--- src/rtl/aclk_counter.sv ---
// aclk_counter: current-time keeper for the alarm clock.
// Holds HH:MM as four BCD digits in 24-hour form. It advances on minute
// strobes, blinks the colon on second strobes, and accepts validated loads.
// It also pulses day_wrap on the 23:59 -> 00:00 roll-over.
module aclk_counter (
    input  logic        clk,
    input  logic        reset,
    input  logic        one_minute,
    input  logic        one_second,
    input  logic        load_new_c,
    input  logic [15:0] new_current_time,
    output logic [15:0] current_time,
    output logic        colon,
    output logic        day_wrap,
    output logic        load_err
);

    // A loaded time is accepted only if every digit is legal BCD for its
    // position and the hour does not exceed 23.
    function automatic logic time_valid(input logic [15:0] t);
        logic [3:0] ht, ho, mt, mo;
        ht = t[15:12];
        ho = t[11:8];
        mt = t[7:4];
        mo = t[3:0];
        time_valid = (ht <= 4'd2) && (ho <= 4'd9) && (mt <= 4'd5) &&
                     (mo <= 4'd9) && ((ht != 4'd2) || (ho <= 4'd3));
    endfunction

    // One-minute BCD cascade. Returns {wrap, next_time}. The whole carry
    // chain resolves in one step, so no intermediate digit value is ever
    // registered.
    function automatic logic [16:0] advance_minute(input logic [15:0] t);
        logic [3:0] ht, ho, mt, mo;
        logic       wrap;
        ht   = t[15:12];
        ho   = t[11:8];
        mt   = t[7:4];
        mo   = t[3:0];
        wrap = 1'b0;
        if (mo != 4'd9) begin
            mo = mo + 4'd1;
        end else begin
            mo = 4'd0;
            if (mt != 4'd5) begin
                mt = mt + 4'd1;
            end else begin
                mt = 4'd0;
                if ((ht == 4'd2) && (ho == 4'd3)) begin
                    ht   = 4'd0;
                    ho   = 4'd0;
                    wrap = 1'b1;
                end else if (ho == 4'd9) begin
                    ho = 4'd0;
                    ht = ht + 4'd1;
                end else begin
                    ho = ho + 4'd1;
                end
            end
        end
        advance_minute = {wrap, ht, ho, mt, mo};
    endfunction

    logic [15:0] time_nxt;
    logic        colon_nxt;
    logic        wrap_nxt;
    logic        err_nxt;
    logic [16:0] adv;

    assign adv = advance_minute(current_time);

    // Next-state selection with priority load > minute advance. A minute
    // strobe that arrives with a load is dropped, not deferred.
    always_comb begin
        time_nxt  = current_time;
        colon_nxt = one_second ? ~colon : colon;
        wrap_nxt  = 1'b0;
        err_nxt   = 1'b0;
        if (load_new_c) begin
            if (time_valid(new_current_time)) begin
                time_nxt  = new_current_time;
                colon_nxt = 1'b1;
            end else begin
                err_nxt = 1'b1;
            end
        end else if (one_minute) begin
            time_nxt = adv[15:0];
            wrap_nxt = adv[16];
        end
    end

    // Output registers; day_wrap and load_err are single-cycle pulses.
    always_ff @(posedge clk or posedge reset) begin
        if (reset) begin
            current_time <= 16'h0000;
            colon        <= 1'b1;
            day_wrap     <= 1'b0;
            load_err     <= 1'b0;
        end else begin
            current_time <= time_nxt;
            colon        <= colon_nxt;
            day_wrap     <= wrap_nxt;
            load_err     <= err_nxt;
        end
    end

endmodule

--- config.mk ---
export PLATFORM = asap7
export DESIGN_NAME = aclk_counter
export DESIGN_NICKNAME = d
export VERILOG_FILES = /design/src/rtl/aclk_counter.sv
export SDC_FILE = /design/constraint.sdc
export NUM_CORES = 1
export LEC_CHECK = 0
export BUFFER_PORTS_ARGS = -buffer_cell BUFx2_ASAP7_75t_R
export CAP_MARGIN = 25
export CORE_UTILIZATION = 60
export CORNER = WC
export CTS_BUF_LIST = BUFx2_ASAP7_75t_R BUFx4_ASAP7_75t_R BUFx8_ASAP7_75t_R
export CTS_CLUSTER_SIZE = 14
export DETAILED_ROUTE_END_ITERATION = 8
export PLACE_DENSITY = 0.86
export SYNTH_ARGS = -nofsm -noshare
export SYNTH_HDL_FRONTEND = slang
export SYNTH_SLANG_ARGS = --single-unit
--- constraint.sdc ---
# times in ps, capacitances in fF
create_clock -name clk -period 720 [get_ports clk]
set_clock_uncertainty 20 [all_clocks]
set_input_delay 144 -clock clk [delete_from_list [all_inputs] [get_ports clk]]
set_output_delay 144 -clock clk [all_outputs]
set_load 10 [all_outputs]
==> results of run 1 <==
[worst paths after layout]
kind / from / end / slack (ps) / cells past startpoint
hold reg to reg: current_time[15]$_DFFE_PP0P_ / current_time[15]$_DFFE_PP0P_ / 70 / 1
max in group asynchronous: reset / colon$_DFF_PP1_ / 507 / 3
min in group asynchronous: reset / load_err$_DFF_PP0_ / 98 / 3
setup reg to reg: current_time[8]$_DFFE_PP0P_ / current_time[15]$_DFFE_PP0P_ / 294 / 5
setup / recovery: current_time[2]$_DFFE_PP0P_ / current_time[2] / 239 / 2
hold / removal: current_time[15]$_DFFE_PP0P_ / current_time[15]$_DFFE_PP0P_ / 70 / 1
[per-layer routing]
metal | up-vias | wire, um
M7 | - | 0
M6 | 0 | 0
M5 | 0 | 24
M4 | 26 | 50
M3 | 150 | 211
M2 | 932 | 149
M1 | 667 | -
[registers in the layout, summed over array words and instances, names as in the netlist]
signal and cells:
colon 1, load_err 1, day_wrap 1, current_time 16
[area by class of cell]
class,count,share of cell area
flip-flops and latches,19,0.283
repair buffers,40,0.115
well taps,42,0.0482
tie cells,19,0.0327
multi-input cells,108,0.459
inverters,26,0.0511
clock inverters,1,0.00229
clock buffers,3,0.00861
[placed cells by master, fill, tap and decap left out, types with 7 or more instances in the layout]
cell	n
AO21x1	19
OR3x1	10
INVx1	18
AO22x1	8
DFFASRHQNx1	19
AND2x2	9
INVx2	7
OA21x2	7
BUFx2	43
TIEHIx1	19
[cell usage after synthesis (all sizes together)]
cell / number / area, um^2
OR4: 1 / 0.102
XNOR2: 1 / 0.160
AO32: 6 / 0.700
NOR2: 5 / 0.496
AOI211: 1 / 0.175
OR2: 2 / 0.175
AOI22: 3 / 0.437
AND2: 10 / 0.933
TIEHI: 1 / 0.0437
INV: 26 / 1.30
OA21: 7 / 0.714
AND5: 1 / 0.117
NAND3: 1 / 0.292
OAI21: 4 / 0.467
AND4: 6 / 0.642
BUF: 5 / 0.423
AOI21: 3 / 0.350
NAND2: 6 / 0.642
OA22: 1 / 0.146
OR3: 10 / 0.875
OR5: 1 / 0.117
AND3: 3 / 0.277
AO21: 19 / 1.66
OAI22: 3 / 0.437
AO22: 8 / 1.05
DFFASRHQN: 19 / 7.20
OA211: 6 / 0.700
[report_power, final]
part / total [W] / switching, W / internal, W
combinational: 0.0000738 / 0.0000485 / 0.0000251
sequential: 0.0000422 / 0.0000102 / 0.0000319
clock: 0.0000114 / 0.00000774 / 0.00000366
total: 0.000127 / 0.0000665 / 0.0000607
[stage by stage]
| stage | power (W) | area (um^2) | setup slack, ps | util | instances |
|---|---|---|---|---|---|
| floorplan | 0.000103 | 21.4 | 291 | - | 177 |
| global placement | 0.000116 | 25.1 | 179 | 0.760 | 254 |
| detailed placement | 0.000116 | 25.1 | 173 | 0.760 | 254 |
| CTS | 0.000128 | 25.4 | 239 | 0.769 | 258 |
| global route | 0.000131 | 25.4 | 226 | 0.769 | 258 |
| finish | 0.000127 | 25.4 | 239 | 0.769 | 258 |
[logic make-up after synthesis]
logic type      after synthesis  synth area share
compound gates               61             0.331
xor+xnor                      1           0.00777
buf+inv                      31            0.0834
flops                        19             0.349
other cells                   1           0.00212
simple gates                 46             0.226
==> flow_summary.yaml, run 1 <==
placement:
  detailed_place_hpwl_um: 348
  globalplace.congestion: 0.530
  portBuffers: 39
finish:
  syn_to_final_growth_pct: 23.2
  multiInputGateArea_um2: 11.7
  fin_nets: 238
  n_antenna_cell: 0
  drive_above_1_share: 0.398
  fill_cells: 184
  regArea_um2: 7.20
clock_tree:
  cts_inserted_buffers: 3
  postCtsSetupBuffers: 0
  cts_hold_buf: 0
  cts_root_buffer: "BUFx2"
  htreeDepth: 1
  path_clk_slew_ps: 53
  cts_tree: "built"
  clockBufferDepth: 2
  cts.sinks: 19
  clock_latency_ps: 68
  cts_resized: 0
global_routing:
  grt_pass1_wl_um: 711
  grt_overflow: 0
  first_global_vias: 1663
  grt_max_degree: 24
  track_usage: 0.0917
  top_usage_layer: "M2"
  gr-usage-m4: 0.0278
  m3_usage: 0.184
  m2_usage: 0.201
critical_path:
  arrival_ps: 317
  required_ps: 556
  critPathTopFamily: "flip-flops"
  crit_path_start_kind: "flip-flop"
  max_stage_delay_ps: 129
  cp_num_buf_inv: 2
  worst_setup_path_end_kind: "output pin"
  path_max_fanout: 6
  cpMaxStageDelayCell: "DFFASRHQNx1"
  critical_path_class: "reg -> out"
  cp_cell_sequence: "INVx1 -> BUFx2"
logic_synthesis:
  synth-seq-cells: 19
  synth_cell_types: 37
  synthCells: 159
  postSynthAreaPerCell_um2: 0.130
  synth_area_um2: 20.6
  yosys_warnings: 1
  ys_seq_area_frac: 0.349
power:
  vdd_ir_drop_max_mv: 4.43
  power.leakage_nw: 246
  pwr_density_cell_nw_per_um2: 5020
floorplanning:
  start_util: 0.624
  die_h_um: 7.86
  num_rows: 21
  dieArea_um2: 61.8
  io_pins: 40
  die_x_um: 7.86
  core_um2: 33.1
timing:
  drv_slew: 0
  setup_tns_ps: 0
  finalSetupViolCount: 0
  max_slew_margin: 0.578
  worst_pin_slew_ps: 135
  whs_ps: 69.8
  fin_crit_ps: 481
  hold_viol_final: 0
  period_share: 0.668
  rsz0062_at_grt: "no"
  fmax_ghz: 2.08
route:
  firstDrtPassIters: 3
  antenna_left: 0
  drcViolationCount: 0
  wire_per_inst_um: 1.69
  vias: 1775
  initialDrtViolationCount: 68
  wl_um: 436
  via_per_inst: 6.88
hold_path:
  min_path_type: "reg -> reg"
status:
  status: "finished, final reports clean"
run:
  cap_violations: 0
(Power assumes the default switching activity.)
==> run 2: changes to the inputs <==
--- a/config.mk
+++ b/config.mk
@@ -5,14 +5,15 @@
 export SDC_FILE = /design/constraint.sdc
 export NUM_CORES = 1
 export LEC_CHECK = 0
+export ABC_AREA = 1
 export BUFFER_PORTS_ARGS = -buffer_cell BUFx2_ASAP7_75t_R
 export CAP_MARGIN = 25
-export CORE_UTILIZATION = 60
+export CORE_UTILIZATION = 51
 export CORNER = WC
 export CTS_BUF_LIST = BUFx2_ASAP7_75t_R BUFx4_ASAP7_75t_R BUFx8_ASAP7_75t_R
 export CTS_CLUSTER_SIZE = 14
 export DETAILED_ROUTE_END_ITERATION = 8
-export PLACE_DENSITY = 0.86
+export PLACE_DENSITY = 0.77
 export SYNTH_ARGS = -nofsm -noshare
 export SYNTH_HDL_FRONTEND = slang
 export SYNTH_SLANG_ARGS = --single-unit
==> constraint.sdc (replaced) <==
# times in ps, capacitances in fF
create_clock -name clk -period 415 [get_ports clk]
set_clock_uncertainty 20 [all_clocks]
set_input_delay 83 -clock clk [delete_from_list [all_inputs] [get_ports clk]]
set_output_delay 83 -clock clk [all_outputs]
set_load 10 [all_outputs]
==> flow_summary.yaml, run 2 <==
status:
  status: "finished, final reports clean"
placement:
  globalplace.congestion: 0.497
  portBuffers: 39
  dp_slack_ps: 7.53
  detailed_place_hpwl_um: 346
  dp.cells: 268
critical_path:
  critical_path_class: "reg -> out"
  crit_path_start_kind: "flip-flop"
  critPathTopFamily: "buffers and inverters"
  arrival_ps: 299
  max_stage_delay_ps: 107
  cp_num_buf_inv: 3
  cpMaxStageDelayCell: "DFFASRHQNx1"
  required_ps: 312
  worst_setup_path_end_kind: "output pin"
  cp_cell_sequence: "BUFx2 -> INVx1 -> BUFx3"
  path_max_fanout: 3
route:
  firstDrtPassIters: 2
  wl_m2_um: 144
  drcViolationCount: 0
  via_per_inst: 5.78
  wire_per_inst_um: 1.48
  vias: 1584
  m3WireLength_um: 193
  antenna_left: 0
  m4WireLength_um: 39
  initialDrtViolationCount: 10
  wl_um: 406
hold_path:
  min_path_type: "in -> reg"
finish:
  drive_above_1_share: 0.373
  most-common-layout-cells: "BUFx2 (52), NAND2x1 (23), OAI21x1 (22)"
  largest_register_ffs: 16
  fill_cells: 226
  syn_to_final_growth_pct: 26.6
  post-route-util: 0.682
  largest-register: "current_time"
  n_antenna_cell: 0
  fin_nets: 250
  instances_no_fill: 274
  final_common_cell: "BUFx2"
power:
  power.switching_w: 0.000103
  power.leakage_nw: 267
  p_comb_frac: 0.619
  pwr_density_cell_nw_per_um2: 7450
  vdd_ir_drop_max_mv: 2.84
  p_total_w: 0.000203
  pwr-share-clk: 0.102
  seqPwrFrac: 0.279
  p_sw_frac: 0.511
  intPower_w: 0.0000989
timing:
  finalSetupViolCount: 0
  whs_ps: 20.5
  worst_pin_slew_ps: 155
  hold_viol_final: 0
  rsz0062_at_grt: "no"
  max_slew_margin: 0.516
  fmax_ghz: 2.49
  fin_crit_ps: 402
  period_share: 0.968
  postLayoutSetupSlackWorst_ps: 13.3
  drv_slew: 0
logic_synthesis:
  synth_top_area_cell: "DFFASRHQNx1"
  postSynthAreaPerCell_um2: 0.135
  yosys_warnings: 1
  ys.flop_type: "DFFASRHQNx1"
  synth_top_cell_area_share: 0.335
  yosysMostFrequentCell: "NAND2x1"
  synthTopCellsByCount: "NAND2x1 (23), OAI21x1 (22), DFFASRHQNx1 (19), INVx1 (17), NOR2x1 (15)"
  synth-seq-cells: 19
  synthCells: 159
  synth_cell_types: 28
  async_reset_ff_frac: 1.00
  synth_area_leaders: "DFFASRHQNx1 (34%), OAI21x1 (12%), NAND2x1 (9.4%)"
  ys_seq_area_frac: 0.335
  synth_area_um2: 21.5
clock_tree:
  cts_hold_buf: 0
  path_clk_slew_ps: 51
  cts_tree: "built"
  cts_inserted_buffers: 3
  cts.sinks: 19
  clock_latency_ps: 67
  cts_root_buffer: "BUFx2"
  clockBufferDepth: 2
  htreeDepth: 1
global_routing:
  m2_usage: 0.158
  track_usage: 0.0744
  gr-usage-m4: 0.0274
  grt_pass1_wl_um: 675
  grt_overflow: 0
  grt_max_degree: 17
  first_global_vias: 1642
  m3_usage: 0.145
  top_usage_layer: "M2"
floorplanning:
  num_rows: 23
  die_h_um: 8.49
  core_um2: 39.9
  start_util: 0.539
  dieArea_um2: 72.1
  die_x_um: 8.49
  io_pins: 40
run:
  cap_violations: 0
==> run 2: power by group through the flow <==
| stage | sequential [W] | combinational, W | clock [W] |
|---|---|---|---|
| 6_report | 0.0000566 | 0.000125 | 0.0000206 |
| 5_1_grt | 0.0000573 | 0.000130 | 0.0000220 |
| 4_1_cts | 0.0000568 | 0.000125 | 0.0000209 |
| 3_5_place_dp | 0.0000581 | 0.000124 | 0 |
| 3_3_place_gp | 0.0000577 | 0.000123 | 0 |
| 2_1_floorplan | 0.0000583 | 0.000101 | 0 |
==> run 2: worst paths after layout <==
kind                                              from                            to  slack [ps]  cells past startpoint
max                        current_time[8]$_DFFE_PP0P_               current_time[8]          13                      3
min                               new_current_time[12]  current_time[12]$_DFFE_PP0P_          20                      3
max reg2reg                current_time[4]$_DFFE_PP0P_  current_time[15]$_DFFE_PP0P_          26                      8
min reg2reg                current_time[2]$_DFFE_PP0P_   current_time[2]$_DFFE_PP0P_          97                      3
max in group asynchronous                        reset  current_time[12]$_DFFE_PP0P_         231                      3
min in group asynchronous                        reset   current_time[3]$_DFFE_PP0P_          23                      2
==> run 2: kinds of logic (layout without fill, tap and decap cells) <==
kind of cell | Yosys count | in the layout | share of synthesized area
DFF | 19 | 19 | 0.335
buffers and inverters | 28 | 79 | 0.0828
and+or+nand+nor | 54 | 54 | 0.255
other | 1 | 19 | 0.00204
AOI/OAI and AO/OA | 47 | 47 | 0.250
xor gates and xnor gates | 10 | 10 | 0.0746
==> run 2: through the flow <==
stage / area [um^2] / TNS, ps
2_1_floorplan: 22.3 / -62.0
3_3_place_gp: 26.8 / 0
3_5_place_dp: 26.8 / 0
4_1_cts: 27.1 / 0
5_1_grt: 27.2 / 0
6_report: 27.2 / 0
==> run 2: layer usage <==
metal | share of wire | up-vias
M7 | 0 | -
M6 | 0 | 0
M5 | 0.071 | 0
M4 | 0.096 | 24
M3 | 0.48 | 78
M2 | 0.35 | 851
M1 | - | 631
==> run 2: timing repair <==
item                       CTS  global route
gates resized for setup      0             1
setup buffers                1             1
setup endpoints to repair    1             2
==> run 2: area by class of cell <==
class / count / area (um^2) / area share
multi-input cells: 111 / 12.5 / 0.458
flip-flops and latches: 19 / 7.20 / 0.265
repair buffers: 51 / 3.82 / 0.140
well taps: 46 / 1.34 / 0.0493
inverters: 24 / 1.25 / 0.0461
tie cells: 19 / 0.831 / 0.0305
clock buffers: 4 / 0.292 / 0.0107
==> run 2: worst reg2reg max path, stage delays in order (launching register included) <==
cell and delay, ps:
DFFASRHQNx1 119, INVx3 25, AND3x1 29, NAND2x1 32, NOR2x2 30, AOI21x1 26
BUFx6f 43, OAI21x1 23, OAI21x1 14
==> run 3: changes to the inputs <==
==> config.mk (replaced) <==
export PLATFORM = asap7
export DESIGN_NAME = aclk_counter
export DESIGN_NICKNAME = d
export VERILOG_FILES = /design/src/rtl/aclk_counter.sv
export SDC_FILE = /design/constraint.sdc
export NUM_CORES = 1
export LEC_CHECK = 0
export BUFFER_PORTS_ARGS = -buffer_cell BUFx2_ASAP7_75t_R
export CAP_MARGIN = 25
export CORE_UTILIZATION = 50
export CORNER = WC
export CTS_BUF_LIST = BUFx2_ASAP7_75t_R BUFx4_ASAP7_75t_R BUFx8_ASAP7_75t_R
export CTS_CLUSTER_SIZE = 14
export DETAILED_ROUTE_END_ITERATION = 8
export PLACE_DENSITY = 0.76
export SYNTH_ARGS = -nofsm -noshare
export SYNTH_HDL_FRONTEND = slang
export SYNTH_SLANG_ARGS = --single-unit
==> flow_summary.yaml, run 3 (synthesis results as in run 1) <==
power:
  power.leakage_nw: 271
  seqPwrFrac: 0.289
  p_sw_frac: 0.508
  pwr_density_cell_nw_per_um2: 8690
  vdd_ir_drop_max_mv: 3.53
  pwr-share-clk: 0.091
  power.switching_w: 0.000119
  intPower_w: 0.000114
  p_comb_frac: 0.620
global_routing:
  m2_usage: 0.181
  m3_usage: 0.170
  grt_max_degree: 18
  track_usage: 0.0831
  top_usage_layer: "M2"
  grt_overflow: 0
  gr-usage-m4: 0.0252
  first_global_vias: 1737
  grt_pass1_wl_um: 742
timing:
  fin_crit_ps: 408
  max_slew_margin: 0.564
  fmax_ghz: 2.45
  drv_slew: 0
  setup_tns_ps: 0
  postLayoutSetupSlackWorst_ps: 6.90
  whs_ps: 16.5
  finalSetupViolCount: 0
  period_share: 0.983
  hold_viol_final: 0
  worst_pin_slew_ps: 140
run:
  cap_violations: 0
route:
  drcViolationCount: 0
  wire_per_inst_um: 1.71
  wl_um: 474
  initialDrtViolationCount: 31
  antenna_left: 0
  firstDrtPassIters: 2
  vias: 1821
  via_per_inst: 6.57
critical_path:
  crit_path_start_kind: "flip-flop"
  max_stage_delay_ps: 105
  cp_num_buf_inv: 3
  critical_path_class: "reg -> out"
  worst_setup_path_end_kind: "output pin"
  path_max_fanout: 4
  crit_cells: 3
  r2r_start: "current_time[12]$_DFFE_PP0P_"
  required_ps: 312
  worstReg2RegEnd: "current_time[15]$_DFFE_PP0P_"
  arrival_ps: 305
  r2r_cells: 6
  cpMaxStageDelayCell: "DFFASRHQNx1"
  r2r_slack_ps: 13
  critPathTopFamily: "buffers and inverters"
  cp_cell_sequence: "BUFx2 -> INVx1 -> BUFx3"
floorplanning:
  io_pins: 40
  start_util: 0.521
  core_um2: 39.6
  die_h_um: 8.42
  num_rows: 23
  dieArea_um2: 70.9
  die_x_um: 8.42
finish:
  largest_register_ffs: 16
  syn_to_final_growth_pct: 30.1
  most-common-layout-cells: "BUFx2 (53), AO21x1 (19), DFFASRHQNx1 (19), TIEHIx1 (19), INVx1 (18)"
  drive_above_1_share: 0.437
  final_common_cell: "BUFx2"
  fin_nets: 253
  post-route-util: 0.678
  n_antenna_cell: 0
  largest-register: "current_time"
clock_tree:
  path_clk_slew_ps: 54
  cts_inserted_buffers: 3
  cts_hold_buf: 0
  cts.sinks: 19
  cts_root_buffer: "BUFx2"
  clockBufferDepth: 2
  htreeDepth: 1
  clock_latency_ps: 68
  cts_tree: "built"
hold_path:
  min_path_type: "in -> async"
placement:
  globalplace.congestion: 0.513
  portBuffers: 39
  detailed_place_hpwl_um: 382
  dp_slack_ps: 9.55
status:
  status: "finished, final reports clean"
-- run 3: timing repair --
| action | 4_1_cts | 5_1_grt |
|---|---|---|
| setup buffers | 0 | 3 |
| resized for setup | 3 | 2 |
| setup endpoints to repair | 3 | 5 |
| pin swaps | 0 | 0 |
-- run 3: layout make-up --
type,instances,area [um^2]
fillers,230,12.7
multi-input cells,108,11.7
flip-flops and latches,19,7.20
repair buffers,55,4.18
well taps,46,1.34
inverters,26,1.33
tie cells,19,0.831
clock buffers,4,0.292
-- run 3: per-layer routing --
| layer | wire [um] | up-vias | share of wire |
|---|---|---|---|
| M5 | 24 | 0 | 0.051 |
| M7 | 0 | - | 0 |
| M4 | 40 | 25 | 0.084 |
| M3 | 233 | 106 | 0.49 |
| M2 | 175 | 993 | 0.37 |
| M1 | - | 697 | - |
| M6 | 0 | 0 | 0 |
-- run 3: how the worst max path moves through the flow --
stage                                  from                           end
2_1_floorplan   current_time[0]$_DFFE_PP0P_  current_time[14]$_DFFE_PP0P_
3_3_place_gp    current_time[8]$_DFFE_PP0P_  current_time[14]$_DFFE_PP0P_
3_5_place_dp    current_time[8]$_DFFE_PP0P_  current_time[15]$_DFFE_PP0P_
4_1_cts        current_time[12]$_DFFE_PP0P_              current_time[12]
5_1_grt        current_time[12]$_DFFE_PP0P_              current_time[12]
6_report       current_time[12]$_DFFE_PP0P_              current_time[12]
-- run 3: power by group through the flow --
stage | clock network (W) | registers (W) | logic, W
finish | 0.0000211 | 0.0000675 | 0.000145
global route | 0.0000221 | 0.0000683 | 0.000149
CTS | 0.0000213 | 0.0000675 | 0.000143
detailed placement | 0 | 0.0000687 | 0.000142
global placement | 0 | 0.0000682 | 0.000141
floorplan | 0 | 0.0000718 | 0.000107
-- run 3: stage by stage --
| stage | total power, W | std cells | cell area [um^2] |
|---|---|---|---|
| final | 0.000233 | 277 | 26.8 |
| after global routing | 0.000240 | 277 | 26.8 |
| after CTS | 0.000232 | 274 | 26.6 |
| after detailed placement | 0.000210 | 270 | 26.2 |
| after global placement | 0.000209 | 270 | 26.2 |
| after floorplan | 0.000179 | 177 | 21.4 |
